$ cat config.mk
export PLATFORM = ihp-sg13g2
export DESIGN_NAME = muxer_n
export DESIGN_NICKNAME = d
export VERILOG_FILES = /design/src/rtl/muxer_n.sv
export SDC_FILE = /design/constraint.sdc
export NUM_CORES = 1
export LEC_CHECK = 0
export BUFFER_PORTS_ARGS = -buffer_cell sg13g2_buf_4
export CORE_AREA = 22 22 85 88
export CTS_CLUSTER_DIAMETER = 40
export DETAILED_ROUTE_END_ITERATION = 12
export DIE_AREA = 0 0 107 110
export PLACE_DENSITY = 0.43
export SKIP_LAST_GASP = 1
export SLEW_MARGIN = 25
export SYNTH_ARGS = -nofsm -noshare
export SYNTH_HDL_FRONTEND = slang
export SYNTH_SLANG_ARGS = --single-unit
$ cat constraint.sdc
create_clock -name clk -period 1 [get_ports clk]
set_input_delay 0.1 -clock clk [delete_from_list [all_inputs] [get_ports clk]]
set_output_delay 0.1 -clock clk [all_outputs]
set_load 0.01 [all_outputs]
$ cat src/rtl/muxer_n.sv
// N-to-1 valid/ready muxer with a one-word output register; fixed select, or round-robin when MUXER_N_RR_EN is defined.
// Latency 1 cycle; in_ready is gated by load = !out_valid || out_ready, so a stalled output stalls every input.
module muxer_n #(
  parameter int CHANNELS = 8,
  parameter int WIDTH    = 1,
  localparam int SEL_W   = $clog2(CHANNELS)
) (
  input  logic                      clk,
  input  logic                      rst_n,
  input  logic [CHANNELS*WIDTH-1:0] in_data,
  input  logic [CHANNELS-1:0]       in_valid,
  output logic [CHANNELS-1:0]       in_ready,
  input  logic [SEL_W-1:0]          sel,
  input  logic                      mode,
  output logic [WIDTH-1:0]          out_data,
  output logic                      out_valid,
  input  logic                      out_ready,
  output logic [SEL_W-1:0]          out_ch
);

  logic [WIDTH-1:0] out_data_q, out_data_d;
  logic [SEL_W-1:0] out_ch_q, out_ch_d;
  logic             out_valid_q, out_valid_d;

  logic             load;
  logic             fix_vld;
  logic             grant_vld;
  logic [SEL_W-1:0] grant_idx;
  logic             xfer;

  assign load    = !out_valid_q || out_ready;
  assign fix_vld = 32'(sel) < 32'(CHANNELS);

`ifdef MUXER_N_RR_EN
  logic [SEL_W-1:0] rr_ptr_q, rr_ptr_d;
  logic [SEL_W-1:0] rr_idx;
  logic             rr_vld;
  int               cand;

  // Search starts just past the last served channel and wraps once.
  always_comb begin
    rr_vld = 1'b0;
    rr_idx = '0;
    cand   = 0;
    for (int k = 1; k <= CHANNELS; k++) begin
      cand = int'(rr_ptr_q) + k;
      if (cand >= CHANNELS) cand = cand - CHANNELS;
      if (!rr_vld && in_valid[cand]) begin
        rr_vld = 1'b1;
        rr_idx = cand[SEL_W-1:0];
      end
    end
  end

  assign rr_ptr_d = xfer ? grant_idx : rr_ptr_q;

  always_ff @(posedge clk or negedge rst_n) begin
    if (!rst_n) rr_ptr_q <= SEL_W'(CHANNELS - 1);
    else        rr_ptr_q <= rr_ptr_d;
  end
`else
  logic unused_mode;
  assign unused_mode = mode;
`endif

  always_comb begin
    grant_vld = fix_vld;
    grant_idx = sel;
`ifdef MUXER_N_RR_EN
    if (mode) begin
      grant_vld = rr_vld;
      grant_idx = rr_idx;
    end
`endif
  end

  always_comb begin
    in_ready = '0;
    if (grant_vld && load && rst_n) in_ready[grant_idx] = 1'b1;
  end

  assign xfer = grant_vld && load && in_valid[grant_idx];

  always_comb begin
    out_valid_d = xfer || (out_valid_q && !out_ready);
    out_data_d  = out_data_q;
    out_ch_d    = out_ch_q;
    if (xfer) begin
      out_data_d = in_data[grant_idx*WIDTH +: WIDTH];
      out_ch_d   = grant_idx;
    end
  end

  always_ff @(posedge clk or negedge rst_n) begin
    if (!rst_n) begin
      out_valid_q <= 1'b0;
      out_data_q  <= '0;
      out_ch_q    <= '0;
    end else begin
      out_valid_q <= out_valid_d;
      out_data_q  <= out_data_d;
      out_ch_q    <= out_ch_d;
    end
  end

  assign out_data  = out_data_q;
  assign out_valid = out_valid_q;
  assign out_ch    = out_ch_q;

endmodule
## Yosys cells after proc, flatten, opt, wreduce, memory -nomap -nowiden

Cells that the tools add are included.

| word-level totals | value |
|---|---|
| latch bits | 0 |
| memories | 0 |
| bits in writable memories | 0 |
| logic and storage cells | 19 |
| output and inout port bits | 13 |
| bits in registers | 5 |
| bits in read-only memories | 0 |
| input port bits | 23 |

| cells by class | value |
|---|---|
| shifts and indexed selects | 1 |
| multiply operators | 0 |
| reductions and logical operators | 8 |
| order comparisons | 2 |
| divide/modulo/power cells | 0 |
| bitwise logic cells | 0 |
| equal/unequal tests | 0 |
| add/sub/neg operators | 0 |
| muxes and demuxes | 5 |

Operators with widths:

| cell | count |
|---|---|
| $mux W8 | 1 |
| $shiftx A8 B4 Y1 | 1 |
| $logic_and A1 B1 Y1 | 4 |
| $lt A3 B4 Y1 const B | 1 |
| $bmux W1 S3 | 1 |
| $demux W1 S3 | 1 |
| $ge A3 B1 Y1 const B | 1 |
| $logic_not A1 Y1 | 2 |
| $logic_or A1 B1 Y1 | 2 |
| $mux W1 | 2 |

## Logic depth before layout (Yosys ltp)

Gate-level depths: netlist (run 1).

| depth | value |
|---|---|
| depth in word-level cells | 5 |
| mapped depth | 5 |
| gate-level depth less buffers | 4 |

## Worst setup path after synthesis (run 1)

No wires, ideal clock.

| path | value |
|---|---|
| path type | input-to-reg |
| start | input sel[1] |
| end | register out_ch_q[0] (netlist: out_ch[0]) |
| slack | 128 ps |
| setup time | 122 ps |
| arrival time | 750 ps |
| stages on the path | 5 |
| required time | 878 ps |
| path through | buf_16 > mux2_1 > a22oi_1 > a22oi_1 > mux2_1 |

| between the ends | value |
|---|---|
| word-level cells in the longest chain between the ends | 3 |

Ends and longest elaborated chain:

| what | RTL line | source |
|---|---|---|
| start: declaration | 13 | `input logic [SEL_W-1:0] sel,` |
| $bmux W1 S3 | 82 | `assign xfer = grant_vld && load && in_valid[grant_idx];` |
| $mux W1 (not written as such) | 82 |  |
| $logic_and A1 B1 Y1 | 82 |  |
| end signal: assignment | 102 | `out_ch_q <= out_ch_d;` |
| end: declaration | 22 | `logic [SEL_W-1:0] out_ch_q, out_ch_d;` |

No other way between the ends. The select of a mux whose other input is x is not followed.
A chain may end at the register's enable or synchronous reset.

## Worst setup path in the final report (run 1)

| path | value |
|---|---|
| start | register out_valid_q (netlist: out_valid) |
| end | output in_ready[2] |

| between the ends | value |
|---|---|
| word-level cells in the longest chain between the ends | 4 |

Ends and longest elaborated chain:

| what | RTL line | source |
|---|---|---|
| start: declaration | 23 | `logic out_valid_q, out_valid_d;` |
| start signal: assignment | 100 | `out_valid_q <= out_valid_d;` |
| $logic_not A1 Y1 | 31 | `assign load = !out_valid_q \|\| out_ready;` |
| $logic_or A1 B1 Y1 | 31 |  |
| $logic_and A1 B1 Y1 | 79 | `if (grant_vld && load && rst_n) in_ready[grant_idx] = 1'b1;` |
| $mux W8 | 79 |  |
| end: declaration | 12 | `output logic [CHANNELS-1:0] in_ready,` |

No other way between the ends.

==> impl_results.rst, run 1 <==
.. list-table::
   :header-rows: 1

   * - Metric
     - Value
   * - Run status
     - complete, no violations
   * - Kind of end point of the critical path
     - output pin
   * - Root cell of the clock tree
     - sg13g2_buf_2
   * - Starting DRT DRC Count
     - 9
   * - Yosys reg bits
     - 5
   * - Sequential cell area fraction in the yosys report
     - 31.77%
   * - Remaining antenna violation count after routing
     - 0
   * - Slowest cell on the critical path
     - sg13g2_dfrbpq_1
   * - Number of standard-cell rows in the floorplan
     - 17
   * - Worst min-delay path class
     - input pin to async pin
   * - Vias post-DR
     - 406
   * - Final cycle utilization of the critical path
     - 90.20%
   * - Placed cells
     - 76
   * - Number of max-slew violations in the final report
     - 0
   * - Relative area change from synthesis to final layout
     - 63.06%
   * - Worst hold margin
     - 0.1638 ns
   * - Number of distinct library cell variants in the gate-level netlist after synthesis
     - 17
   * - Port Buffers
     - 34
   * - Relative max-transition margin
     - 89.08%
   * - Category of the most critical setup path
     - flip-flop to output pin
   * - Boundary Pins
     - 36
   * - Max capacitance violation total
     - 0
   * - Taps Inserted
     - 0
   * - TritonCTS clock tree
     - built
   * - Max-fanout violation count
     - 0
   * - Fmax
     - 1.109 GHz
   * - Total overflow reported by the global router
     - 0
   * - RSZ-0062 raised after global routing
     - no
   * - Clock Latency Late Sink
     - 0.14 ns
   * - Clk pin slew, worst setup/hold paths
     - 0.04 ns
   * - Clk sink count
     - 5
   * - HPWL after DPL
     - 1.939 mm
   * - R2R Setup Slk
     - 0.23 ns
   * - Total power per unit cell area
     - 542.4 mW/mm^2
   * - Worst Tran Pin Value
     - 0.2738 ns
   * - Clock Skews
     - 0.0003049 ns
   * - Full die area
     - 0.01177 sq mm
   * - Filler cells
     - 278
   * - Cts-stage hold buffer count
     - 0
   * - First-pass DRT Iterations
     - 2
   * - Count of mapped cells out of synthesis
     - 42
   * - Longest individual stage delay on the worst path
     - 0.20 ns
   * - Pin count of the biggest net entering global routing
     - 9
   * - Routed wire length per instance
     - 27.19 microns
   * - Placer's final routability congestion estimate
     - 0.5002
   * - Width of the die
     - 107 microns
   * - Average vias per placed instance
     - 5.012
   * - Wire length of the first global-routing pass
     - 3.355 mm
   * - Worst-case vdd ir drop
     - 0.003697 V
   * - CP startpoint kind
     - flip-flop
   * - H-tree level count
     - 1
   * - Post-Syn Area
     - 771.1 sq um
   * - Number of buffers on the longest clock path
     - 2
   * - Number of warnings reported in the yosys synthesis log
     - 1
   * - Final critical path time including I/O delays and setup
     - 0.9020 ns
   * - Data required, critical path
     - 0.90 ns
   * - Cells along the critical path
     - nand2_1 > nand3_1 > nor3_2 > buf_4
   * - # setup viols final
     - 0
   * - Mean area per synthesized cell
     - 18.36 sq um
   * - Final Hold Violating Endpoints
     - 0
   * - Chip Height
     - 110 microns
   * - Leakage dissipation
     - 0.1832 uW
   * - Sum Neg Setup Slack
     - 0 ns
   * - Core footprint
     - 0.004041 sq mm
   * - Count of placed standard cells in the final layout, fillers left out
     - 81
   * - Num CTS Buffers
     - 3
   * - Fraction of final layout cells sized beyond drive strength 1
     - 51.85%
   * - Aggregate global-route resource usage
     - 2.759%
   * - Antenna violations before repair
     - 0
   * - Data arrival, critical path
     - 0.80 ns
   * - CP max FO
     - 4
   * - Total nets after synthesis
     - 65
   * - Total length of routed wires
     - 2.202 mm
   * - Antenna fix cells
     - 0
   * - Starting density of the core
     - 19.08%
   * - Post-layout net count
     - 105
   * - Drc violations
     - 0
   * - Via count of the first global-routing pass
     - 465
synth_stat cells:
cell type	instances	area share (%)
sg13g2_a22oi_1	3	4.2
sg13g2_mux4_1	2	9.9
sg13g2_mux2_1	6	14
sg13g2_buf_8	1	3.1
sg13g2_nand3b_1	1	1.6
sg13g2_nor2b_1	2	2.4
sg13g2_inv_1	1	0.71
sg13g2_and2_1	1	1.2
sg13g2_dfrbpq_1	5	32
sg13g2_nor2_1	7	6.6
sg13g2_nor3_1	2	2.4
sg13g2_buf_4	1	1.9
sg13g2_nand2_1	2	1.9
sg13g2_nand3_1	2	2.4
sg13g2_mux2_2	3	7.8
sg13g2_nand2b_1	2	2.4
sg13g2_buf_16	1	5.9
worst max-delay path: cells and delay by family, from the launching register on:
kind                   cells  cell delay, ns
AND/OR/NAND/NOR            3            0.35
flip-flops                 1            0.20
buffers and inverters      1            0.12
cell type report:
class / instances / area (sq um) / share of cell area (%)
timing repair buffer: 38 / 529.8 / 42.14
multi-input combinational: 33 / 444.5 / 35.35
sequential: 5 / 244.9 / 19.48
clock buffer: 3 / 27.22 / 2.165
clock inverter: 1 / 5.443 / 0.4329
inverter: 1 / 5.443 / 0.4329
state kept, by name, indices dropped and copies added (netlist names):
signal,count
out_ch,3
out_data,1
out_valid,1
timing repair:
item,CTS,global route
setup buffers,0,1
setup endpoints to repair,0,4
resized for setup,0,1
cell families after synthesis:
logic type             share of synthesized area, %
AOI/OAI and AO/OA                             4.221
buffers and inverters                         11.53
DFF                                           31.77
muxes                                         31.77
and+or+nand+nor                               20.71
metal layers:
| layer | vias up | wire (microns) | global-route usage [%] |
|---|---|---|---|
| Metal1 | 233 | - | - |
| Metal5 | - | 0 | 0 |
| Metal4 | 0 | 0 | 0 |
| Metal3 | 0 | 907 | 4.459 |
| Metal2 | 173 | 1294 | 6.822 |
per-stage QoR:
| stage | setup WS (ns) | util (%) | cell area (sq um) | total power [uW] |
|---|---|---|---|---|
| 2_1_floorplan | 0.1284 | - | 771.1 | 454.3 |
| 3_3_place_gp | -0.005761 | 29.77 | 1203 | 577.5 |
| 3_5_place_dp | -0.001094 | 29.77 | 1203 | 578.7 |
| 4_1_cts | 0.04744 | 30.58 | 1236 | 691.4 |
| 5_1_grt | 0.003636 | 31.12 | 1257 | 723.1 |
| 6_report | 0.09797 | 31.12 | 1257 | 682.0 |
cells in the final DEF (no fill, tap or decap):
master,count
sg13g2_buf_4,35
sg13g2_nor2_1,7
sg13g2_mux2_1,6
sg13g2_dfrbpq_1,5
sg13g2_mux2_2,3
sg13g2_a22oi_1,3
sg13g2_buf_2,3
sg13g2_buf_1,3
sg13g2_inv_1,2
sg13g2_nand2_1,2
sg13g2_nand3_1,2
sg13g2_nand2b_1,2
sg13g2_nor2b_1,2
sg13g2_mux4_1,2
sg13g2_nand3b_1,1
sg13g2_nor3_2,1
sg13g2_nor3_1,1
sg13g2_and2_1,1
power by group:
group | total [uW] | internal (uW) | switching [uW]
clock | 109 | 61.7 | 47.5
combinational | 224 | 152 | 72.3
sequential | 349 | 331 | 18.2
path summary, 6_finish.rpt:
check	depth (start not counted)	from	to
min in group clk	2	sel[2]	out_ch[2]$_DFFE_PN0P_
max in group asynchronous	1	rst_n	out_valid$_DFF_PN0_
worst max register to register	2	out_valid$_DFF_PN0_	out_data$_DFFE_PN0P_
worst min register to register	1	out_ch[1]$_DFFE_PN0P_	out_ch[1]$_DFFE_PN0P_
worst min-delay path	1	rst_n	out_ch[0]$_DFFE_PN0P_
worst max-delay path	4	out_valid$_DFF_PN0_	in_ready[2]
No activity file was read; power rests on OpenSTA's default activity.
==> run 2, diff against run 1 <==
--- a/config.mk
+++ b/config.mk
@@ -6,11 +6,15 @@
 export NUM_CORES = 1
 export LEC_CHECK = 0
 export BUFFER_PORTS_ARGS = -buffer_cell sg13g2_buf_4
+export CAP_MARGIN = 20
+export CELL_PAD_IN_SITES_DETAIL_PLACEMENT = 0
+export CELL_PAD_IN_SITES_GLOBAL_PLACEMENT = 2
 export CORE_AREA = 22 22 85 88
 export CTS_CLUSTER_DIAMETER = 40
 export DETAILED_ROUTE_END_ITERATION = 12
 export DIE_AREA = 0 0 107 110
-export PLACE_DENSITY = 0.43
+export PLACE_DENSITY = 0.67
+export RECOVER_POWER = 100
 export SKIP_LAST_GASP = 1
 export SLEW_MARGIN = 25
 export SYNTH_ARGS = -nofsm -noshare
==> impl_results.rst, run 2 (synthesized netlist as in run 1, its figures left out) <==
.. list-table::
   :header-rows: 1

   * - Metric
     - Value
   * - Total internal power
     - 535.5 uW (-1.5%)
   * - TritonCTS clock tree
     - built
   * - Commonest cells after routing, fill and taps aside
     - 29 x sg13g2_buf_4, 7 x sg13g2_nor2_1, 6 x sg13g2_mux2_1, 5 x sg13g2_buf_1
   * - Antenna violations before repair
     - 0 (unchanged)
   * - Max capacitance violation total
     - 0 (unchanged)
   * - Remaining antenna violation count after routing
     - 0 (unchanged)
   * - Instance area at placement
     - 0.001203 sq mm (unchanged)
   * - DRT Metal2 WL
     - 1.283 mm (-0.85%)
   * - Register share of total power
     - 51.6% (+0.5 points)
   * - Leakage dissipation
     - 0.1838 uW (+0.33%)
   * - H-tree level count
     - 1 (unchanged)
   * - Kind of end point of the critical path
     - output pin
   * - Final Hold Violating Endpoints
     - 0 (unchanged)
   * - Clk sink count
     - 5 (unchanged)
   * - Cts-stage hold buffer count
     - 0 (unchanged)
   * - Clock Latency Late Sink
     - 0.14 ns (about the same)
   * - Startpoint of the most critical register-to-register path
     - out_valid$_DFF_PN0_
   * - # setup viols final
     - 0 (unchanged)
   * - Total power per unit cell area
     - 541.2 mW/mm^2 (-0.23%)
   * - Number of standard-cell rows in the floorplan
     - 17 (unchanged)
   * - Starting density of the core
     - 19.08% (unchanged)
   * - RSZ-0062 raised after global routing
     - no
   * - Pin count of the biggest net entering global routing
     - 9 (unchanged)
   * - Routed wire length per instance
     - 26.96 microns (-0.82%)
   * - Run status
     - complete, no violations
   * - HPWL after DPL
     - 1.933 mm (-0.29%)
   * - Taps Inserted
     - 0 (unchanged)
   * - Width of the die
     - 107 microns (unchanged)
   * - Fraction of power consumed by the clock network
     - 16.8% (+0.8 points)
   * - Relative contribution of combinational cells to total power
     - 31.6% (-1.2 points)
   * - Relative max-transition margin
     - 90.48% (+1.4 points)
   * - Antenna fix cells
     - 0 (unchanged)
   * - Num CTS Buffers
     - 3 (unchanged)
   * - Data arrival, critical path
     - 0.81 ns (about the same)
   * - Worst setup path endpoint
     - in_ready[1]
   * - Boundary Pins
     - 36 (unchanged)
   * - Switching power
     - 136.0 uW (-1.4%)
   * - First-pass DRT Iterations
     - 3 (+1)
   * - Number of buffers on the longest clock path
     - 2 (unchanged)
   * - Final critical path time including I/O delays and setup
     - 0.9143 ns (+0.01224 ns)
   * - Total overflow reported by the global router
     - 0 (unchanged)
   * - Drc violations
     - 0 (unchanged)
   * - Vias post-DR
     - 394 (-3.0%)
   * - Data required, critical path
     - 0.90 ns (about the same)
   * - Post-layout net count
     - 105 (unchanged)
   * - Aggregate global-route resource usage
     - 2.732% (-0.027 points)
   * - Destination of the worst register-to-register timing path
     - out_ch[0]$_DFFE_PN0P_
   * - Post-route total power
     - 671.6 uW (-1.5%)
   * - Number of max-slew violations in the final report
     - 0 (unchanged)
   * - Relative area change from synthesis to final layout
     - 60.94%
   * - Placer's final routability congestion estimate
     - 0.5101 (+2.0%)
   * - Depth of the worst register-to-register path
     - 2 (unchanged)
   * - Full die area
     - 0.01177 sq mm (unchanged)
   * - Root cell of the clock tree
     - sg13g2_buf_2
   * - Fraction of final layout cells sized beyond drive strength 1
     - 45.68% (-6.2 points)
   * - Total length of routed wires
     - 2.184 mm (-0.82%)
   * - Core footprint
     - 0.004041 sq mm (unchanged)
   * - Category of the most critical setup path
     - flip-flop to output pin
   * - Sw frac
     - 20.25% (about the same)
   * - CP max FO
     - 4 (unchanged)
   * - Leading cell type in the layout, fill and taps excluded
     - sg13g2_buf_4
   * - Fmax
     - 1.094 GHz (-1.3%)
   * - Worst-case vdd ir drop
     - 0.0007424 V (-80%)
   * - R2R Setup Slk
     - 0.27 ns (+0.04 ns)
   * - Wire length of the first global-routing pass
     - 3.369 mm (+0.42%)
   * - Via count of the first global-routing pass
     - 478 (+2.8%)
   * - Metal4 Routed Length
     - 7 microns (+7 microns)
   * - Summed area of non-filler cells in the final layout
     - 0.001241 sq mm (-1.3%)
   * - Chip Height
     - 110 microns (unchanged)
   * - Final cycle utilization of the critical path
     - 91.43% (+1.2 points)
   * - Sum Neg Setup Slack
     - 0 ns (unchanged)
   * - Port Buffers
     - 34 (unchanged)
   * - Starting DRT DRC Count
     - 8 (-1)
   * - Worst Tran Pin Value
     - 0.2388 ns (-0.03506 ns)
   * - Max-fanout violation count
     - 0 (unchanged)
   * - Number of flip-flops under the largest register name
     - 3 (unchanged)
   * - Clk pin slew, worst setup/hold paths
     - 0.04 ns (about the same)
   * - Average vias per placed instance
     - 4.864 (-3.0%)
   * - CP startpoint kind
     - flip-flop
   * - Worst min-delay path class
     - input pin to flip-flop
   * - Clock Skews
     - 0.00006886 ns (-0.0002360 ns)
   * - Routed wl Metal3
     - 892 microns (-1.7%)
   * - Start point of the critical path
     - out_valid$_DFF_PN0_
[run 2: stage by stage]
stage / util, % / cells / hold WS, ns / setup slack [ns]
after global placement: 29.77 / 76 / 0.3085 / 0.004709
after global routing: 30.71 / 81 / 0.1837 / 0.01238
after floorplan: - / 42 / 0.1970 / 0.1284
final: 30.71 / 81 / 0.1792 / 0.08572
after detailed placement: 29.77 / 76 / 0.3074 / 0.0008314
after CTS: 30.58 / 80 / 0.1573 / 0.04006
[run 2: timing repair]
item | in CTS | in global routing
gates resized for setup | 0 | 2
setup buffers | 0 | 1
setup endpoints to repair | 0 | 4
endpoints found under the hold margin | 0 | 0
[run 2: per-layer routing]
layer	share of wire, %	global-route usage (%)
Metal3	41	4.013
Metal2	59	7.271
Metal5	0	0
Metal4	0.32	0
[run 2: critical path, stage by stage (launching register included)]
cell and delay [ns]:
sg13g2_dfrbpq_2 0.20, sg13g2_nand2_2 0.05, sg13g2_nand3b_1 0.15, sg13g2_buf_1 0.11, sg13g2_nor2_1 0.06, sg13g2_buf_4 0.10
[run 2: worst min path at each step]
stage | start | end | slack [ns] | cells after the start
2_1_floorplan | rst_n | out_ch[0]$_DFFE_PN0P_ | 0.20 | 0
3_3_place_gp | rst_n | out_data$_DFFE_PN0P_ | 0.31 | 1
3_5_place_dp | rst_n | out_ch[1]$_DFFE_PN0P_ | 0.31 | 1
4_1_cts | rst_n | out_ch[0]$_DFFE_PN0P_ | 0.16 | 1
5_1_grt | sel[1] | out_ch[1]$_DFFE_PN0P_ | 0.18 | 2
6_report | sel[1] | out_ch[1]$_DFFE_PN0P_ | 0.18 | 2
[run 2: power by group through the flow]
stage	logic, uW	registers (uW)	clock network [uW]
global placement	224	352	0
CTS	225	351	115
detailed placement	225	353	0
finish	212	347	113
global route	231	351	125
floorplan	97.5	357	0
[run 2: layout make-up]
type                    count  area (sq um)
fillers                   275          2800
repair buffers             38         515.3
multi-input cells          33         440.9
flip-flops and latches      5         246.8
clock buffers               3         27.22
clock inverters             1         5.443
inverters                   1         5.443
==> run 3, diff against run 2 <==
--- a/config.mk
+++ b/config.mk
@@ -9,12 +9,13 @@
 export CAP_MARGIN = 20
 export CELL_PAD_IN_SITES_DETAIL_PLACEMENT = 0
 export CELL_PAD_IN_SITES_GLOBAL_PLACEMENT = 2
-export CORE_AREA = 22 22 85 88
+export CORE_AREA = 35 35 98 101
 export CTS_CLUSTER_DIAMETER = 40
 export DETAILED_ROUTE_END_ITERATION = 12
-export DIE_AREA = 0 0 107 110
+export DIE_AREA = 0 0 133 136
 export PLACE_DENSITY = 0.67
 export RECOVER_POWER = 100
+export REMOVE_ABC_BUFFERS = 1
 export SKIP_LAST_GASP = 1
 export SLEW_MARGIN = 25
 export SYNTH_ARGS = -nofsm -noshare
==> impl_results.rst, run 3 (synthesized netlist as in run 1, its figures left out) <==
.. list-table::
   :header-rows: 1

   * - Metric
     - Value
   * - Placer's final routability congestion estimate
     - 0.5204 (+2.0%)
   * - End point of the worst hold path
     - out_ch[1]$_DFFE_PN0P_
   * - Total overflow reported by the global router
     - 0 (unchanged)
   * - Depth of the worst register-to-register path
     - 2 (unchanged)
   * - DRT Metal2 WL
     - 1.676 mm (+31%)
   * - Remaining antenna violation count after routing
     - 0 (unchanged)
   * - Post-layout net count
     - 108 (+2.9%)
   * - Routed wl Metal3
     - 1.163 mm (+30%)
   * - Chip Height
     - 136 microns (+24%)
   * - Number of buffers on the longest clock path
     - 2 (unchanged)
   * - Destination of the worst register-to-register timing path
     - out_ch[0]$_DFFE_PN0P_
   * - Aggregate global-route resource usage
     - 2.175% (-0.56 points)
   * - Width of the die
     - 133 microns (+24%)
   * - Commonest cells after routing, fill and taps aside
     - 28 x sg13g2_buf_4, 12 x sg13g2_buf_1, 7 x sg13g2_nor2_1, 6 x sg13g2_mux2_1
   * - Final critical path time including I/O delays and setup
     - 0.9036 ns (-0.01064 ns)
   * - TritonCTS clock tree
     - built
   * - Average vias per placed instance
     - 5.107 (+5.0%)
   * - CP startpoint kind
     - flip-flop
   * - Taps Inserted
     - 0 (unchanged)
   * - Metal2 global-route usage
     - 5.654% (-1.6 points)
   * - Total length of routed wires
     - 2.839 mm (+30%)
   * - CP max FO
     - 3 (-1)
   * - Starting density of the core
     - 20.28% (+1.2 points)
   * - Number of flip-flops under the largest register name
     - 3 (unchanged)
   * - Sum Neg Setup Slack
     - 0 ns (unchanged)
   * - Root cell of the clock tree
     - sg13g2_buf_2
   * - Hold path depth
     - 2 (unchanged)
   * - Fmax
     - 1.107 GHz (+1.2%)
   * - Pin count of the biggest net entering global routing
     - 8 (-1)
   * - HPWL after DPL
     - 2.565 mm (+33%)
   * - Worst Tran Pin Value
     - 0.2549 ns (+0.01614 ns)
   * - Metal4 Routed Length
     - 0 microns (-100%)
   * - Leakage dissipation
     - 0.1674 uW (-8.9%)
   * - Filler cells
     - 268 (-2.5%)
   * - Max-fanout violation count
     - 0 (unchanged)
   * - Number of max-slew violations in the final report
     - 0 (unchanged)
   * - Via count of the first global-routing pass
     - 481 (+0.63%)
   * - Metal4 routing resource usage after global routing
     - 0% (unchanged)
   * - Source of the worst hold timing path
     - sel[1]
   * - # setup viols final
     - 0 (unchanged)
   * - Worst min-delay path class
     - input pin to flip-flop
   * - Max capacitance violation total
     - 0 (unchanged)
   * - Boundary Pins
     - 36 (unchanged)
   * - Clock Latency Late Sink
     - 0.14 ns (about the same)
   * - Core footprint
     - 0.003803 sq mm (-5.9%)
   * - Longest individual stage delay on the worst path
     - 0.20 ns (about the same)
   * - Startpoint of the most critical register-to-register path
     - out_valid$_DFF_PN0_
   * - Vias post-DR
     - 429 (+8.9%)
   * - Data arrival, critical path
     - 0.80 ns (about the same)
   * - Number of standard-cell rows in the floorplan
     - 16 (-1)
   * - Num CTS Buffers
     - 3 (unchanged)
   * - Cts-stage hold buffer count
     - 0 (unchanged)
   * - H-tree level count
     - 1 (unchanged)
   * - Starting DRT DRC Count
     - 6 (-2)
   * - Final cycle utilization of the critical path
     - 90.36% (-1.1 points)
   * - Worst hold margin
     - 0.1725 ns (-0.006699 ns)
   * - Relative area change from synthesis to final layout
     - 59.29%
   * - Relative max-transition margin
     - 89.83% (-0.64 points)
   * - R2R Setup Slk
     - 0.25 ns (-0.02 ns)
   * - Routed wire length per instance
     - 33.80 microns (+25%)
   * - Fraction of final layout cells sized beyond drive strength 1
     - 44.05% (-1.6 points)
   * - Clk sink count
     - 5 (unchanged)
   * - Most heavily used metal layer in global routing
     - Metal2
   * - Run status
     - complete, no violations
   * - RSZ-0062 raised after global routing
     - no
   * - Total power per unit cell area
     - 544.4 mW/mm^2 (+0.60%)
   * - Category of the most critical setup path
     - flip-flop to output pin
   * - Leading cell type in the layout, fill and taps excluded
     - sg13g2_buf_4
   * - Clock Skews
     - 0.0003045 ns (+0.0002357 ns)
   * - Cells along the critical path
     - nand2_2 > nand3_1 > buf_1 > nor2_1 > buf_4
   * - Final Hold Violating Endpoints
     - 0 (unchanged)
   * - Metal3 demand-to-capacity share in global routing
     - 3.322% (-0.69 points)
   * - Wire length of the first global-routing pass
     - 3.967 mm (+18%)
   * - Antenna fix cells
     - 0 (unchanged)
   * - Antenna violations before repair
     - 0 (unchanged)
   * - Full die area
     - 0.01809 sq mm (+54%)
   * - Worst-case vdd ir drop
     - 0.001327 V (+79%)
   * - Slowest cell on the critical path
     - sg13g2_dfrbpq_2
   * - Kind of end point of the critical path
     - output pin
   * - Port Buffers
     - 34 (unchanged)
   * - Drc violations
     - 0 (unchanged)
   * - Clk pin slew, worst setup/hold paths
     - 0.04 ns (about the same)
   * - First-pass DRT Iterations
     - 3 (unchanged)
   * - Data required, critical path
     - 0.90 ns (about the same)
==> run 3: cell types whose count changed in the layout (fill, tap and decap cells not counted), sizes merged <==
cell,previous run,this run
buf,37,44
dlygate4sd2,4,0
==> run 3: how the worst max path moves through the flow <==
stage                                   start                     to  slack [ns]  cells after the start
after floorplan                        sel[1]  out_ch[0]$_DFFE_PN0P_        0.20                      4
after global placement                 sel[2]   out_data$_DFFE_PN0P_       0.002                      5
after detailed placement               sel[2]  out_ch[0]$_DFFE_PN0P_       0.002                      5
after CTS                 out_valid$_DFF_PN0_            in_ready[0]        0.03                      4
after global routing      out_valid$_DFF_PN0_            in_ready[3]       0.007                      5
final                     out_valid$_DFF_PN0_            in_ready[3]         0.1                      5
==> run 3: cell type report <==
type / instances / area, sq um / share of cell area [%]
repair buffers: 41 / 502.6 / 40.92
multi-input cells: 33 / 440.9 / 35.89
flip-flops and latches: 5 / 246.8 / 20.09
clock buffers: 3 / 27.22 / 2.216
clock inverters: 1 / 5.443 / 0.4431
inverters: 1 / 5.443 / 0.4431
==> run 3: per-stage QoR <==
step	util [%]	instances	worst slack, ns	power, uW	cell area [sq um]
after floorplan	-	39	0.1981	433.8	687.7
after global placement	31.68	76	0.002172	584.3	1205
after detailed placement	31.68	76	0.001780	586.8	1205
after CTS	32.54	80	0.02792	702.2	1237
after global routing	32.30	84	0.006975	705.6	1228
final	32.30	84	0.09636	668.7	1228
==> run 3: metal layers <==
| metal | share of wire (%) | up-vias |
|---|---|---|
| Metal5 | 0 | - |
| Metal4 | 0 | 0 |
| Metal3 | 41 | 0 |
| Metal2 | 59 | 190 |
| Metal1 | - | 239 |
==> run 3: worst max-delay path: cells and delay by family, from the launching register on <==
| family | cells | cell delay (ns) |
|---|---|---|
| and+or+nand+nor | 3 | 0.24 |
| buffers and inverters | 2 | 0.22 |
| DFF | 1 | 0.20 |
==> run 3: what timing repair did <==
item	4_1_cts	5_1_grt
resized for setup	0	3
hold endpoints to repair	0	0
setup buffers	0	4
endpoints found under the setup margin	0	6
==> run 3: power breakdown <==
group / switching, uW / internal, uW
clock: 53.6 / 61.9
sequential: 15.8 / 332
combinational: 81.1 / 124
